**config.mk**
```make
export PLATFORM = asap7
export DESIGN_NAME = record_jtag_tdo
export DESIGN_NICKNAME = d
export VERILOG_FILES = /design/src/rtl/jtag_pkg.sv /design/src/rtl/sync_2ff.sv /design/src/rtl/record_jtag_tdo.sv
export SDC_FILE = /design/constraint.sdc
export NUM_CORES = 1
export LEC_CHECK = 0
export BUFFER_PORTS_ARGS = -buffer_cell BUFx4_ASAP7_75t_R
export CAP_MARGIN = 20
export CORE_MARGIN = 1
export CORE_UTILIZATION = 59
export CORNER = TC
export CTS_BUF_LIST = BUFx8_ASAP7_75t_R
export DETAILED_ROUTE_END_ITERATION = 7
export PLACE_DENSITY = 0.81
export SLEW_MARGIN = 20
export SYNTH_ARGS = -nofsm -noshare
export SYNTH_HDL_FRONTEND = slang
export SYNTH_HIERARCHICAL = 1
export SYNTH_MINIMUM_KEEP_SIZE = 0
export SYNTH_SLANG_ARGS = --single-unit
```
**constraint.sdc**
```tcl
# times in ps, capacitances in fF
create_clock -name clk -period 420 [get_ports clk]
set_input_delay 21 -clock clk [delete_from_list [all_inputs] [get_ports clk]]
set_output_delay 21 -clock clk [all_outputs]
set_load 2 [all_outputs]
```
**src/rtl/jtag_pkg.sv**
```systemverilog
`default_nettype none
// +----------------------------------------------------------------------+
// | jtag_pkg : shared types and constants for the JTAG TDO capture path  |
// | rev 1.0                                                              |
// +----------------------------------------------------------------------+
package jtag_pkg;

  localparam int unsigned BITS_PER_BYTE = 8;

  typedef enum logic [1:0] {
    IDLE  = 2'd0,
    ARMED = 2'd1,
    FLUSH = 2'd2,
    DONE  = 2'd3
  } cap_state_e;

  function automatic int unsigned capacity_bits(input int unsigned addr_w);
    return (32'd1 << addr_w) * BITS_PER_BYTE;
  endfunction

endpackage
`default_nettype wire

```
**src/rtl/sync_2ff.sv**
```systemverilog
`default_nettype none
// +----------------------------------------------------------------------+
// | sync_2ff : single-bit two-flop synchroniser                          |
// | rev 1.0                                                              |
// +----------------------------------------------------------------------+
module sync_2ff (
  input  logic clk,
  input  logic rst_n,
  input  logic d,
  output logic q
);

  logic meta_q;
  logic sync_q;

  always_ff @(posedge clk or negedge rst_n) begin
    if (!rst_n) begin
      meta_q <= 1'b0;
      sync_q <= 1'b0;
    end else begin
      meta_q <= d;
      sync_q <= meta_q;
    end
  end

  assign q = sync_q;

endmodule
`default_nettype wire

```
**src/rtl/record_jtag_tdo.sv**
```systemverilog
`default_nettype none
// +----------------------------------------------------------------------+
// | record_jtag_tdo : samples TDO per JTAG step, packs bytes into a RAM  |
// | rev 1.0                                                              |
// +----------------------------------------------------------------------+
module record_jtag_tdo
  import jtag_pkg::*;
#(
  parameter int ADDR_W = 12,
  parameter int LEN_W  = 16
) (
  input  logic              clk,
  input  logic              rst_n,
  input  logic              start,
  input  logic              abort,
  input  logic [LEN_W-1:0]  record_length,
  input  logic              get_tdo,
  input  logic              tdo,
  output logic              tdo_ack,
  output logic [ADDR_W-1:0] tdo_mem_addr,
  output logic              tdo_mem_we,
  output logic [7:0]        tdo_mem_wr_data,
  output logic [LEN_W-1:0]  bit_count,
  output logic              busy,
  output logic              done,
  output logic              overflow
);

  localparam int unsigned CAP_BITS = capacity_bits(ADDR_W);

  logic req_s;
  logic tdo_s;

  sync_2ff u_sync_req (.clk(clk), .rst_n(rst_n), .d(get_tdo), .q(req_s));
  sync_2ff u_sync_tdo (.clk(clk), .rst_n(rst_n), .d(tdo),     .q(tdo_s));

  cap_state_e        state_q, state_d;
  logic [LEN_W-1:0]  len_q, len_d;
  logic [LEN_W-1:0]  bit_count_q, bit_count_d;
  logic [7:0]        shift_q, shift_d;
  logic              ack_q, ack_d;
  logic              we_q, we_d;
  logic [ADDR_W-1:0] addr_q, addr_d;
  logic [7:0]        wr_data_q, wr_data_d;
  logic              done_q, done_d;
  logic              overflow_q, overflow_d;

  logic [2:0]        bit_idx;
  logic [7:0]        shift_ins;
  logic              len_over;

  always_comb begin
    state_d     = state_q;
    len_d       = len_q;
    bit_count_d = bit_count_q;
    shift_d     = shift_q;
    ack_d       = ack_q;
    we_d        = 1'b0;
    addr_d      = addr_q;
    wr_data_d   = wr_data_q;
    done_d      = done_q;
    overflow_d  = overflow_q;
    bit_idx     = bit_count_q[2:0];
    shift_ins   = shift_q | (8'(tdo_s) << bit_idx);
    len_over    = 32'(record_length) > CAP_BITS;

    // The acknowledge always completes its handshake, even after capture ends.
    if (!req_s) ack_d = 1'b0;

    if (abort) begin
      state_d = IDLE;
      shift_d = 8'h00;
      ack_d   = 1'b0;
    end else begin
      case (state_q)
        IDLE, DONE: begin
          if (start) begin
            len_d       = len_over ? LEN_W'(CAP_BITS) : record_length;
            overflow_d  = overflow_q | len_over;
            bit_count_d = '0;
            shift_d     = 8'h00;
            done_d      = (record_length == '0);
            state_d     = (record_length == '0) ? DONE : ARMED;
          end
        end
        ARMED: begin
          if (req_s && !ack_q) begin
            ack_d       = 1'b1;
            bit_count_d = bit_count_q + 1'b1;
            shift_d     = shift_ins;
            if (bit_idx == 3'd7) begin
              we_d      = 1'b1;
              addr_d    = bit_count_q[ADDR_W+2:3];
              wr_data_d = shift_ins;
              shift_d   = 8'h00;
            end
            if (bit_count_d == len_q) begin
              if (bit_idx == 3'd7) begin
                state_d = DONE;
                done_d  = 1'b1;
              end else begin
                state_d = FLUSH;
              end
            end
          end
        end
        FLUSH: begin
          // Unfilled upper bits are already zero in the shift register.
          we_d      = 1'b1;
          addr_d    = bit_count_q[ADDR_W+2:3];
          wr_data_d = shift_q;
          shift_d   = 8'h00;
          done_d    = 1'b1;
          state_d   = DONE;
        end
        default: state_d = IDLE;
      endcase
    end
  end

  always_ff @(posedge clk or negedge rst_n) begin
    if (!rst_n) begin
      state_q     <= IDLE;
      len_q       <= '0;
      bit_count_q <= '0;
      shift_q     <= 8'h00;
      ack_q       <= 1'b0;
      we_q        <= 1'b0;
      addr_q      <= '0;
      wr_data_q   <= 8'h00;
      done_q      <= 1'b0;
      overflow_q  <= 1'b0;
    end else begin
      state_q     <= state_d;
      len_q       <= len_d;
      bit_count_q <= bit_count_d;
      shift_q     <= shift_d;
      ack_q       <= ack_d;
      we_q        <= we_d;
      addr_q      <= addr_d;
      wr_data_q   <= wr_data_d;
      done_q      <= done_d;
      overflow_q  <= overflow_d;
    end
  end

  assign tdo_ack         = ack_q;
  assign tdo_mem_addr    = addr_q;
  assign tdo_mem_we      = we_q;
  assign tdo_mem_wr_data = wr_data_q;
  assign bit_count       = bit_count_q;
  assign busy            = (state_q == ARMED) || (state_q == FLUSH);
  assign done            = done_q;
  assign overflow        = overflow_q;

endmodule
`default_nettype wire

```
* After elaboration in Yosys (flattened, before gate mapping)
Index checks and enable logic that the tools add are counted.
Storage, ports and cells: bits in registers 70, input bits 22, output and inout bits 41, word-level logic and storage cells 81
Cells by class: $add $sub $neg 1, magnitude comparators 1, eq/ne operators 12, shift-type cells 1, muxes and demuxes 35, bitwise logic cells 3, reduce and logical (&&, ||, !) cells 14
Operators with widths (count):
- two-way mux 16 bit | 3
- two-way mux 8 bit | 6
- one-hot mux 16 bit (2 select lines) | 1
- two-way mux 12 bit | 2
- one-hot mux 12 bit (2 select lines) | 1
- one-hot mux 8 bit (3 select lines) | 1
- adder 16 x 1 -> 16 bit, second input constant | 1
- equality test 16 bit | 1
- > comparator 16 bit, second input constant | 1
- zero test 16 bit | 1
- one-hot mux 8 bit (2 select lines) | 1
- two-way mux 1 bit | 12
- two-way mux 2 bit | 5
- != test 3 bit, second input constant | 3
- != test 2 bit, second input constant | 4
- bitwise OR 8 bit | 1
- AND reduction 4 bit | 2
- left shift 1 x 3 -> 8 bit | 1
- one-hot mux 2 bit (3 select lines) | 1
- AND reduction 3 bit | 2
- AND reduction 5 bit | 1
- equality test 2 bit, second input constant | 2
- nonzero test 2 bit | 2
- equality test 3 bit, second input constant | 1
- 11 further kinds | 11

* Depth between registers and ports, before layout
Gate-level depths: netlist of the first run.
depth after elaboration 6, depth in mapped cells 9, mapped depth without buffers 7

* Modules after synthesis
Netlist of the first run, hierarchy kept.
By module, submodules not included:
- record_jtag_tdo | instances 1, cells each 407, area an instance 56.133 sq um, sequential area each 25.019 sq um
- sync_2ff | instances 2, cells each 5, area an instance 0.948 sq um, sequential area each 0.758 sq um

* Least setup slack after synthesis of the first run
Ideal clock, no wire load.
path type register to register, start point register bit_count_q[8] (netlist: bit_count[8]), end point register state_q[1], setup time 19.0 ps, arrival time 341.5 ps, required time 401.0 ps, setup slack 59.5 ps, cell stages (with the launch flop) 8, buffers on the path 1, clock period less this slack 360.5 ps, cell sequence DFFASRHQNx1 OR5x1 BUFx3 OR5x1 XNOR2x2 AND5x1 AND5x2 OA21x2
On the way: word-level cells in the longest chain between the ends 4
RTL lines:
- start, declared | line record_jtag_tdo.sv:39 | logic [LEN_W-1:0] bit_count_q, bit_count_d;
- start signal, assigned | line record_jtag_tdo.sv:136 | bit_count_q <= bit_count_d;
- adder 16 x 1 -> 16 bit | line record_jtag_tdo.sv:89 | bit_count_d = bit_count_q + 1'b1;
- equality test 16 bit | line record_jtag_tdo.sv:97 | if (bit_count_d == len_q) begin
- != test 3 bit (no source line)
- AND reduction 3 bit (no source line)
- end signal, assigned | line record_jtag_tdo.sv:134 | state_q <= state_d;
- end, declared | line record_jtag_tdo.sv:37 | cap_state_e state_q, state_d;
Every way passes these cells. A chain may end at the register's enable or synchronous reset.

* Final worst setup path of the first run
start point register bit_count_q[6] (netlist: bit_count[6]), end point register state_q[1]
Same word-level chain as after synthesis.

==> Flow_metrics.wiki, run 1 <==
{| class="wikitable"
! Metric !! Value
|-
| Routed length per placed instance || 1.78 µm
|-
| Vias post-DR || 4238
|-
| Top Ports || 63
|-
| Largest net degree at the start of global routing || 71
|-
| Leak || 52.9 nW
|-
| Row count || 36
|-
| R2R Path Start || bit_count[6]
|-
| Portion of the post-synthesis area used by sequential elements || 0.457
|-
| Number of buffers on the longest clock path || 2
|-
| Endpoint arrival time on the critical path || 415 ps
|-
| Hold Fails Final Rpt || 0
|-
| Adder and majority gate portion of the synthesized area || 0
|-
| Depth of the most critical reg-to-reg path || 6
|-
| Vias in the first global route || 3784
|-
| RSZ-0062 raised after global routing || no
|-
| Area enclosed by the die boundary || 142 µm²
|-
| Start-to-end type of the worst setup path || flip-flop to flip-flop
|-
| Compound-Gate Fraction of Synth Area || 0.188
|-
| Total grt overflow || 0
|-
| Final critical-path share of the clock period || 0.905
|-
| Fraction of layout cells with a size suffix above 1 || 0.351
|-
| Endpoint of the most critical register-to-register path || state_q[1]
|-
| Type of element launching the critical path || flip-flop
|-
| Area of the core || 96.1 µm²
|-
| Relative max-transition margin || 0.420
|-
| Die extent in y || 11.9 µm
|-
| Tightest Pin Transition || 186 ps
|-
| Total global-route track usage || 0.102
|-
| Total wire length after detailed routing || 1120 µm
|-
| Clock tree from TritonCTS || built
|-
| Post-synthesis share of cell area spent on and, or, nand and nor gates || 0.223
|-
| Total power per unit cell area || 9730 mW/mm²
|-
| Type of destination of the critical path || flip-flop
|-
| Clock sinks || 70
|-
| Most instantiated flip-flop cell in the synthesis netlist || DFFASRHQNx1_ASAP7_75t_R
|-
| Via count normalized by instance count || 6.76
|-
| Worst clock skew on the final layout || 3.30 ps
|-
| Finish-stage setup viols || 0
|-
| Commonest cells after routing, fill and taps aside || DFFASRHQNx1_ASAP7_75t_R, TIEHIx1_ASAP7_75t_R, INVx1_ASAP7_75t_R, BUFx4_ASAP7_75t_R, AO21x1_ASAP7_75t_R
|-
| Post-Route Setup TNS || 0 ps
|-
| Length of the first detailed-routing pass in iterations || 4
|-
| Wire length of the first global-routing pass || 1840 µm
|-
| Worst hold slack || 4.89 ps
|-
| Critical path peak fanout || 7
|-
| Source-to-sink clock delay at the later pin of the worst-skew pair || 53 ps
|-
| H-tree lvl count || 3
|-
| Inserted Clock Buffers || 9
|-
| Cells after synthesis || 417
|-
| Worst Hold Class || input port to asynchronous set/reset pin
|-
| Count of inserted antenna diode cells || 0
|-
| Peak ir drop on the vdd network || 4.10 mV
|-
| Yosys top cell area share || 0.457
|-
| Post-synthesis async set-or-reset flop share || 1.00
|-
| Number of violations reported at the end of detailed-routing iteration 0 || 110
|-
| Number of max-capacitance violations reported || 0
|-
| Combined area of all synthesized cells || 58.0 µm²
|-
| Count of input and output buffers || 62
|-
| Clock Tree Root || BUFx8_ASAP7_75t_R
|-
| Cell type with the highest aggregate area in the netlist || DFFASRHQNx1_ASAP7_75t_R
|-
| Estimated wirelength of the detail-placed design || 842 µm
|-
| Status || finished clean
|-
| Number of pins exceeding their max-slew limit in the final report || 0
|-
| Reg-to-reg slack, setup || 40 ps
|-
| Warning count from the yosys run || 34
|-
| # DRC || 0
|-
| Post-Synthesis Mean Instance Area || 0.139 µm²
|-
| Horizontal die dimension || 11.9 µm
|-
| NumNets Final || 572
|-
| Area grow syn2layout || 22.7%
|-
| Initial core utilization || 0.604
|-
| Highest attainable clock frequency || 2630 MHz
|-
| Combinational family with the most area after synthesis || simple AND/OR/NAND/NOR gates
|-
| Number of distinct standard cells referenced by the synthesized netlist || 32
|-
| Startpoint of the most critical setup path || bit_count[6]
|-
| Post-synthesis register bit count || 70
|-
| Count of buffers added by post-CTS timing repair for setup || 0
|-
| Final estimated routing congestion in global placement || 0.569
|-
| Worst endpoint required time || 455 ps
|-
| Most area-consuming cells after synthesis || DFFASRHQNx1_ASAP7_75t_R, AO21x1_ASAP7_75t_R, NAND2x1_ASAP7_75t_R
|-
| Clock slew seen by the registers of the worst setup and hold paths || 16 ps
|-
| Number of antenna-violating nets in the routed design || 0
|-
| Fraction of synthesized cell area in xor and xnor cells || 0.0470
|-
| Minimum clock period || 380 ps
|}
-- where the power goes --
| part | internal, mW | switching [mW] |
|---|---|---|
| combinational | 0.150 | 0.117 |
| clock | 0.0935 | 0.0751 |
| sequential | 0.226 | 0.0315 |
-- cell families after synthesis --
kind of cell	Yosys count
AO/OA/AOI/OAI	102
XOR/XNOR	17
buffers and inverters	88
flip-flops	70
other	3
AND/OR/NAND/NOR	137
-- cell usage after synthesis, types with 4 or more instances --
cell,count
INVx3_ASAP7_75t_R,4
OR4x1_ASAP7_75t_R,11
BUFx2_ASAP7_75t_R,18
AND4x1_ASAP7_75t_R,6
XNOR2x2_ASAP7_75t_R,12
AO21x1_ASAP7_75t_R,36
AND2x2_ASAP7_75t_R,18
NOR2x1_ASAP7_75t_R,16
DFFASRHQNx1_ASAP7_75t_R,70
OA21x2_ASAP7_75t_R,25
OR3x1_ASAP7_75t_R,13
XOR2x2_ASAP7_75t_R,5
AO32x1_ASAP7_75t_R,9
AND3x1_ASAP7_75t_R,10
OA211x2_ASAP7_75t_R,17
NAND2x1_ASAP7_75t_R,34
OR5x1_ASAP7_75t_R,4
OR2x2_ASAP7_75t_R,17
INVx1_ASAP7_75t_R,62
-- routing by layer --
layer	routed length, µm	GRT usage	vias to the layer above
M1	-	-	1594
M2	411	0.249	2283
M3	527	0.192	326
M4	144	0.0350	35
M5	34	0.0276	0
M6	0	0	0
M7	0	0	-
-- worst max path at each step --
stage	endpoint	slack [ps]	cells after the start
2_1_floorplan	state_q[1]	59	7
3_3_place_gp	state_q[1]	49	6
3_5_place_dp	state_q[1]	44	6
4_1_cts	state_q[1]	42	6
5_1_grt	state_q[1]	33	6
6_report	state_q[1]	40	6
-- critical path, stage by stage (launching register included) --
cell                     delay, ps
DFFASRHQNx1_ASAP7_75t_R         79
OR5x1_ASAP7_75t_R               75
OR5x1_ASAP7_75t_R               65
XNOR2x2_ASAP7_75t_R             34
AND5x1_ASAP7_75t_R              37
AND5x2_ASAP7_75t_R              46
OA21x2_ASAP7_75t_R              24
-- layout make-up --
class | instances | area (µm²)
Inverter | 66 | 3.00
Fill cell | 523 | 24.9
Tie cell | 70 | 3.06
Timing Repair Buffer | 77 | 7.60
Multi-Input combinational cell | 256 | 26.6
Clock inverter | 5 | 0.394
Sequential cell | 70 | 26.5
Tap cell | 72 | 2.10
Clock buffer | 11 | 1.92
-- state kept, by name, summed over array words and instances, names as in the netlist --
name               count
tdo_ack                1
shift_q                8
state_q                2
len_q                 16
tdo_mem_addr          12
u_sync_tdo/meta_q      1
u_sync_tdo/q           1
bit_count             16
tdo_mem_wr_data        8
done                   1
tdo_mem_we             1
u_sync_req/q           1
u_sync_req/meta_q      1
overflow               1
-- what timing repair did --
action / CTS / global route
hold buffers: 6 / 1
gates resized for setup: 0 / 0
hold endpoints to repair: 4 / 3
-- per-stage QoR --
step | util | cell area, µm² | cells | total power [mW] | setup slack (ps)
after global routing | 0.741 | 71.2 | 627 | 0.717 | 33.3
after CTS | 0.740 | 71.1 | 626 | 0.696 | 41.9
after floorplan | - | 61.0 | 484 | 0.441 | 59.5
after detailed placement | 0.712 | 68.4 | 604 | 0.528 | 44.5
after global placement | 0.712 | 68.4 | 604 | 0.524 | 49.2
final | 0.741 | 71.2 | 627 | 0.693 | 39.8
No activity file was read; power rests on OpenSTA's default activity.
==> inputs of run 2 (changes only) <==
--- a/config.mk
+++ b/config.mk
@@ -8,11 +8,10 @@
 export BUFFER_PORTS_ARGS = -buffer_cell BUFx4_ASAP7_75t_R
 export CAP_MARGIN = 20
 export CORE_MARGIN = 1
-export CORE_UTILIZATION = 59
+export CORE_UTILIZATION = 55
 export CORNER = TC
-export CTS_BUF_LIST = BUFx8_ASAP7_75t_R
 export DETAILED_ROUTE_END_ITERATION = 7
-export PLACE_DENSITY = 0.81
+export PLACE_DENSITY = 0.76
 export SLEW_MARGIN = 20
 export SYNTH_ARGS = -nofsm -noshare
 export SYNTH_HDL_FRONTEND = slang
==> run 2 against run 1 <==
Net effect: worst setup slack worse by 3.8 ps; utilization down 3.4 points; sequential share of layout area down 0.45 points; largest power group unchanged; cell count up 3.5%; via count up 1.6%; flip-flop and latch count unchanged; wire length up 2.0%.
==> Flow_metrics.wiki, run 2 (same netlist as run 1, synthesis figures left out) <==
{| class="wikitable"
! Metric !! Value
|-
| Routed length per placed instance || 1.76 µm (-1.5%)
|-
| Fraction of layout cells with a size suffix above 1 || 0.374 (+0.0226)
|-
| Multi-input logic area || 26.6 µm² (unchanged)
|-
| Clock slew seen by the registers of the worst setup and hold paths || 33 ps (+17 ps)
|-
| NumNets Final || 592 (+3.5%)
|-
| Hold Fails Final Rpt || 0 (unchanged)
|-
| Endpoint arrival time on the critical path || 432 ps (+16 ps)
|-
| Number of max-capacitance violations reported || 0 (unchanged)
|-
| H-tree lvl count || 3 (unchanged)
|-
| Cell repeated most along the worst path || OR5x1_ASAP7_75t_R
|-
| Largest delay share family, worst path || simple AND/OR/NAND/NOR gates
|-
| WL M4 || 125 µm (-13%)
|-
| Vias in the first global route || 4050 (+7.0%)
|-
| Initial core utilization || 0.569 (-0.0350)
|-
| Highest attainable clock frequency || 2600 MHz (-1.0%)
|-
| Finish-stage setup viols || 0 (unchanged)
|-
| Top Ports || 63 (unchanged)
|-
| Fillers || 594 (+14%)
|-
| Total global-route track usage || 0.0963 (-0.00557)
|-
| Final critical-path share of the clock period || 0.914 (+0.00913)
|-
| Area of the core || 102 µm² (+6.1%)
|-
| Cts hold-fix bufs || 26 (+20)
|-
| Type of element launching the critical path || flip-flop
|-
| Peak ir drop on the vdd network || 4.44 mV (+8.2%)
|-
| Worst endpoint required time || 468 ps (+12 ps)
|-
| Relative max-transition margin || 0.475 (+0.0552)
|-
| Worst Hold Class || input port to flip-flop
|-
| Horizontal die dimension || 12.3 µm (+3.0%)
|-
| Estimated wirelength of the detail-placed design || 841 µm (about the same)
|-
| Area enclosed by the die boundary || 151 µm² (+6.0%)
|-
| # DRC || 0 (unchanged)
|-
| Number of violations reported at the end of detailed-routing iteration 0 || 98 (-11%)
|-
| Biggest cell delay along the critical path || 81 ps (+2 ps)
|-
| Row count || 37 (+2.8%)
|-
| Die extent in y || 12.3 µm (+3.0%)
|-
| Critical path peak fanout || 7 (unchanged)
|-
| RSZ-0062 raised after global routing || no
|-
| Final estimated routing congestion in global placement || 0.570 (+0.11%)
|-
| Length of the first detailed-routing pass in iterations || 4 (unchanged)
|-
| Total grt overflow || 0 (unchanged)
|-
| DR top layer || M5
|-
| Count of input and output buffers || 62 (unchanged)
|-
| Reg-to-reg slack, setup || 36 ps (-4 ps)
|-
| Clock sinks || 70 (unchanged)
|-
| Startpoint of the most critical setup path || bit_count[7]
|-
| Fraction of power spent switching nets || 0.330 (+0.00790)
|-
| Number of resized instances in the post-cts repair step || 0 (unchanged)
|-
| Leak || 53.3 nW (+0.77%)
|-
| Number of buffer and inverter instances along the worst setup path || 0 (unchanged)
|-
| Wire length of the first global-routing pass || 1900 µm (+3.2%)
|-
| Number of buffers on the longest clock path || 2 (unchanged)
|-
| Via count normalized by instance count || 6.63 (-1.9%)
|-
| Count of inserted antenna diode cells || 0 (unchanged)
|-
| Vias post-DR || 4305 (+1.6%)
|-
| Count of buffers added by post-CTS timing repair for setup || 0 (unchanged)
|-
| Total power || 0.656 mW (-5.3%)
|-
| Number of pins exceeding their max-slew limit in the final report || 0 (unchanged)
|-
| Tightest Pin Transition || 168 ps (-17.7 ps)
|-
| Start-to-end type of the worst setup path || flip-flop to flip-flop
|-
| Commonest cells after routing, fill and taps aside || DFFASRHQNx1_ASAP7_75t_R, TIEHIx1_ASAP7_75t_R, INVx1_ASAP7_75t_R, BUFx4_ASAP7_75t_R, BUFx2_ASAP7_75t_R
|-
| Post-Route Setup TNS || 0 ps (unchanged)
|-
| Type of destination of the critical path || flip-flop
|-
| Clock Tree Root || BUFx2_ASAP7_75t_R
|-
| Internal Pwr Total || 0.439 mW (-6.4%)
|-
| Minimum clock period || 384 ps (+3.83 ps)
|-
| Launch instance of the worst min-delay path || record_length[12]
|-
| Number of antenna-violating nets in the routed design || 0 (unchanged)
|-
| Routed M2 length || 424 µm (+3.2%)
|-
| Depth of the most critical reg-to-reg path || 6 (unchanged)
|-
| Largest net degree at the start of global routing || 71 (unchanged)
|-
| Crit-path slowest cell || DFFASRHQNx1_ASAP7_75t_R
|-
| Area grow syn2layout || 24.2%
|-
| Part of the total power dissipated in sequential elements || 0.390 (+0.019)
|-
| Clock tree from TritonCTS || built
|-
| M3 wire len || 553 µm (+4.9%)
|-
| Total power per unit cell area || 9100 mW/mm² (-6.5%)
|-
| Critical path, cell by cell || OR5x1 > OR5x1 > XNOR2x2 > AND5x1 > AND5x2 > OA21x2
|-
| Status || finished clean
|-
| Switching power total || 0.217 mW (-3.0%)
|-
| Capturing element of the worst setup path || state_q[1]
|-
| Endpoint of the most critical register-to-register path || state_q[1]
|-
| Area occupied by registers || 26.5 µm² (unchanged)
|-
| Depth of the critical timing path with buffers and inverters included || 6 (unchanged)
|-
| R2R Path Start || bit_count[7]
|-
| Worst clock skew on the final layout || 6.58 ps (+3.27 ps)
|-
| Total wire length after detailed routing || 1140 µm (+2.0%)
|-
| Part of the power in combinational logic || 0.410 (+0.024)
|-
| Source-to-sink clock delay at the later pin of the worst-skew pair || 64 ps (+11 ps)
|-
| Inserted Clock Buffers || 9 (unchanged)
|-
| Relative contribution of the clock network to total power || 0.200 (-0.043)
|}
==> run 2: changes by cell type in the layout (fill, tap and decap cells not counted) <==
cell                delta
BUFx8_ASAP7_75t_R      -9
BUFx2_ASAP7_75t_R     +31
INVx2_ASAP7_75t_R      -1
BUFx10_ASAP7_75t_R     +2
INVx3_ASAP7_75t_R      -2
INVx4_ASAP7_75t_R      -1
==> run 2: final cells by class <==
class                      instances  share of cell area
timing repair buffer              97               0.126
multi-input combinational        256               0.369
sequential                        70               0.368
clock inverter                     1             0.00142
inverter                          66              0.0417
clock buffer                      15              0.0217
tie                               70              0.0425
tap                               74              0.0299
==> run 2: power by group through the flow <==
| stage | sequential (mW) | clock, mW | combinational [mW] |
|---|---|---|---|
| after detailed placement | 0.261 | 0 | 0.266 |
| after global placement | 0.260 | 0 | 0.264 |
| after floorplan | 0.253 | 0 | 0.189 |
| after CTS | 0.256 | 0.132 | 0.270 |
| final | 0.256 | 0.131 | 0.269 |
| after global routing | 0.258 | 0.138 | 0.283 |
==> run 2: worst min-delay path by stage <==
stage	endpoint	slack (ps)	cells after the start
final	len_q[12]	4	5
after global routing	len_q[12]	1	5
after CTS	overflow	0.1	2
after detailed placement	u_sync_req/meta_q	34	1
after global placement	u_sync_req/meta_q	34	1
after floorplan	bit_count[0]	-0.2	0
==> run 2: per-layer routing <==
layer  up-vias  global-route usage
M1        1634                   -
M2        2325               0.226
M3         306               0.190
M4          40              0.0279
M5           0              0.0305
M6           0                   0
M7           -                   0
==> run 2: stage by stage <==
stage	setup WS [ps]	hold slack (ps)	cells	utilization	instance area (µm²)
after floorplan	59.5	-0.163	484	-	61.0
after global placement	49.9	33.6	606	0.671	68.4
after detailed placement	43.6	33.7	606	0.671	68.4
after CTS	38.0	0.124	648	0.706	72.0
after global routing	32.3	1.13	649	0.707	72.1
final	36.0	3.83	649	0.707	72.1
==> run 2: tightest hold or removal path: cells and delay by family <==
family	cells	cell delay [ps]
AND/OR/NAND/NOR	1	13
AO/OA/AOI/OAI	1	7
buffers and inverters	3	46
==> inputs of run 3 (changes only) <==
--- a/config.mk
+++ b/config.mk
@@ -10,6 +10,7 @@
 export CORE_MARGIN = 1
 export CORE_UTILIZATION = 55
 export CORNER = TC
+export CTS_BUF_LIST = BUFx8_ASAP7_75t_R
 export DETAILED_ROUTE_END_ITERATION = 7
 export PLACE_DENSITY = 0.76
 export SLEW_MARGIN = 20
==> run 3 against run 2 <==
Net effect: wire length fell by 1.9%; design area fell by 1.2%; via count fell by 2.5%; non-clock buffer count shrank 20; combinational power is essentially flat; sequential power about the same; worst setup slack better by 0.17 ps; largest cell class unchanged; die area unchanged; the run now ends with negative hold slack unresolved.
==> Flow_metrics.wiki, run 3 (same netlist as run 1, synthesis figures left out) <==
{| class="wikitable"
! Metric !! Value
|-
| Wire length of the first global-routing pass || 1870 µm (-1.3%)
|-
| Peak ir drop on the vdd network || 4.40 mV (-0.86%)
|-
| Commonest cells after routing, fill and taps aside || DFFASRHQNx1_ASAP7_75t_R, TIEHIx1_ASAP7_75t_R, INVx1_ASAP7_75t_R, BUFx4_ASAP7_75t_R, AO21x1_ASAP7_75t_R
|-
| RSZ-0062 raised after global routing || no
|-
| Fillers || 603 (+1.5%)
|-
| Largest delay share family, worst path || simple AND/OR/NAND/NOR gates
|-
| Post-Route Setup TNS || 0 ps (unchanged)
|-
| Final critical-path share of the clock period || 0.914 (about the same)
|-
| Total grt overflow || 0 (unchanged)
|-
| Fraction of layout cells with a size suffix above 1 || 0.348 (-0.0262)
|-
| Length of the first detailed-routing pass in iterations || 4 (unchanged)
|-
| Total wire length after detailed routing || 1120 µm (-1.9%)
|-
| Worst clock skew on the final layout || 3.43 ps (-3.15 ps)
|-
| Total global-route track usage || 0.0954 (-0.000841)
|-
| Reg-to-reg slack, setup || 36 ps (about the same)
|-
| Count of inserted antenna diode cells || 0 (unchanged)
|-
| Area enclosed by the die boundary || 151 µm² (unchanged)
|-
| Worst path setup slack after routing || 36.2 ps (+0.168 ps)
|-
| R2R Path Start || bit_count[7]
|-
| Finish-stage setup viols || 0 (unchanged)
|-
| Critical path, cell by cell || OR5x1 > OR5x1 > XNOR2x2 > AND5x1 > AND5x2 > OA21x2
|-
| Type of element launching the critical path || flip-flop
|-
| Via count normalized by instance count || 6.68 (+0.64%)
|-
| Number of resized instances in the post-cts repair step || 0 (unchanged)
|-
| Endpoint arrival time on the critical path || 419 ps (-13 ps)
|-
| Cts hold-fix bufs || 6 (-77%)
|-
| Clock sinks || 70 (unchanged)
|-
| Status || finished with violations
|-
| Failing checks || negative hold slack
|-
| Inserted Clock Buffers || 9 (unchanged)
|-
| Tightest Pin Transition || 214 ps (+46.4 ps)
|-
| Number of cells in the finished layout apart from fillers || 629 (-3.1%)
|-
| Worst Hold Class || input port to asynchronous set/reset pin
|-
| Cell repeated most along the worst path || OR5x1_ASAP7_75t_R
|-
| Crit-path slowest cell || OR5x1_ASAP7_75t_R
|-
| H-tree lvl count || 3 (unchanged)
|-
| Count of buffers added by post-CTS timing repair for setup || 0 (unchanged)
|-
| Critical path peak fanout || 7 (unchanged)
|-
| Hold Fails Final Rpt || 4 (+4)
|-
| Number of violations reported at the end of detailed-routing iteration 0 || 119 (+21%)
|-
| NumNets Final || 572 (-3.4%)
|-
| Top Ports || 63 (unchanged)
|-
| # DRC || 0 (unchanged)
|-
| Minimum clock period || 384 ps (-0.168 ps)
|-
| Type of destination of the critical path || flip-flop
|-
| Leak || 52.8 nW (-0.91%)
|-
| Horizontal die dimension || 12.3 µm (unchanged)
|-
| Clock Tree Root || BUFx8_ASAP7_75t_R
|-
| Total power per unit cell area || 9650 mW/mm² (+6.0%)
|-
| Row count || 37 (unchanged)
|-
| Number of buffers on the longest clock path || 2 (unchanged)
|-
| Number of cells in the design after placement || 606 (unchanged)
|-
| Vias post-DR || 4199 (-2.5%)
|-
| Die extent in y || 12.3 µm (unchanged)
|-
| Relative max-transition margin || 0.330 (-0.145)
|-
| Initial core utilization || 0.569 (unchanged)
|-
| Worst hold slack || -3.47 ps (-7.31 ps)
|-
| Estimated wirelength of the detail-placed design || 841 µm (unchanged)
|-
| Highest attainable clock frequency || 2610 MHz (about the same)
|-
| Worst endpoint required time || 455 ps (-13 ps)
|-
| Number of antenna-violating nets in the routed design || 0 (unchanged)
|-
| Source-to-sink clock delay at the later pin of the worst-skew pair || 54 ps (-10 ps)
|-
| Biggest cell delay along the critical path || 78 ps (-3 ps)
|-
| Clock slew seen by the registers of the worst setup and hold paths || 15 ps (-18 ps)
|-
| Routed length per placed instance || 1.78 µm (+1.2%)
|-
| Number of buffer and inverter instances along the worst setup path || 0 (unchanged)
|-
| Area grow syn2layout || 22.6%
|-
| Endpoint of the most critical register-to-register path || state_q[1]
|-
| Depth of the most critical reg-to-reg path || 6 (unchanged)
|-
| Fraction of the core area covered by cells at the end of the flow || 0.698 (-0.00872)
|-
| Number of max-capacitance violations reported || 0 (unchanged)
|-
| Final estimated routing congestion in global placement || 0.570 (unchanged)
|-
| Number of pins exceeding their max-slew limit in the final report || 0 (unchanged)
|-
| Clock tree from TritonCTS || built
|-
| Worst-case setup slack after placement || 43.6 ps (unchanged)
|-
| Count of input and output buffers || 62 (unchanged)
|-
| Largest net degree at the start of global routing || 71 (unchanged)
|-
| Vias in the first global route || 3984 (-1.6%)
|-
| Area of the core || 102 µm² (unchanged)
|-
| Start-to-end type of the worst setup path || flip-flop to flip-flop
|}
[run 3: worst max path at each step]
stage / from / endpoint / cells after the start
5_1_grt: bit_count[7] / state_q[1] / 6
3_5_place_dp: bit_count[7] / state_q[1] / 6
6_report: bit_count[7] / state_q[1] / 6
2_1_floorplan: bit_count[8] / state_q[1] / 7
3_3_place_gp: bit_count[7] / state_q[1] / 6
4_1_cts: bit_count[7] / state_q[1] / 6
[run 3: final cells by class]
cell class / count / area, µm² / share of cell area
flip-flops and latches: 70 / 26.5 / 0.373
inverters: 66 / 3.00 / 0.0422
clock inverters: 5 / 0.306 / 0.00430
multi-input cells: 256 / 26.6 / 0.373
well taps: 74 / 2.16 / 0.0303
repair buffers: 77 / 7.60 / 0.107
tie cells: 70 / 3.06 / 0.0430
clock buffers: 11 / 1.92 / 0.0270
[run 3: per-stage QoR]
| stage | cell area, µm² | power [mW] |
|---|---|---|
| 4_1_cts | 71.1 | 0.690 |
| 3_5_place_dp | 68.4 | 0.527 |
| 6_report | 71.2 | 0.686 |
| 3_3_place_gp | 68.4 | 0.524 |
| 2_1_floorplan | 61.0 | 0.441 |
| 5_1_grt | 71.2 | 0.711 |
[run 3: per-layer routing]
layer	wire, µm	global-route usage
M7	0	0
M6	0	0
M5	35	0.0286
M4	117	0.0300
M2	417	0.222
M3	548	0.189
[run 3: where the power goes]
group / total, mW / internal [mW] / switching [mW]
Clock: 0.163 / 0.0918 / 0.0712
Sequential: 0.258 / 0.226 / 0.0318
Combinational: 0.266 / 0.150 / 0.116
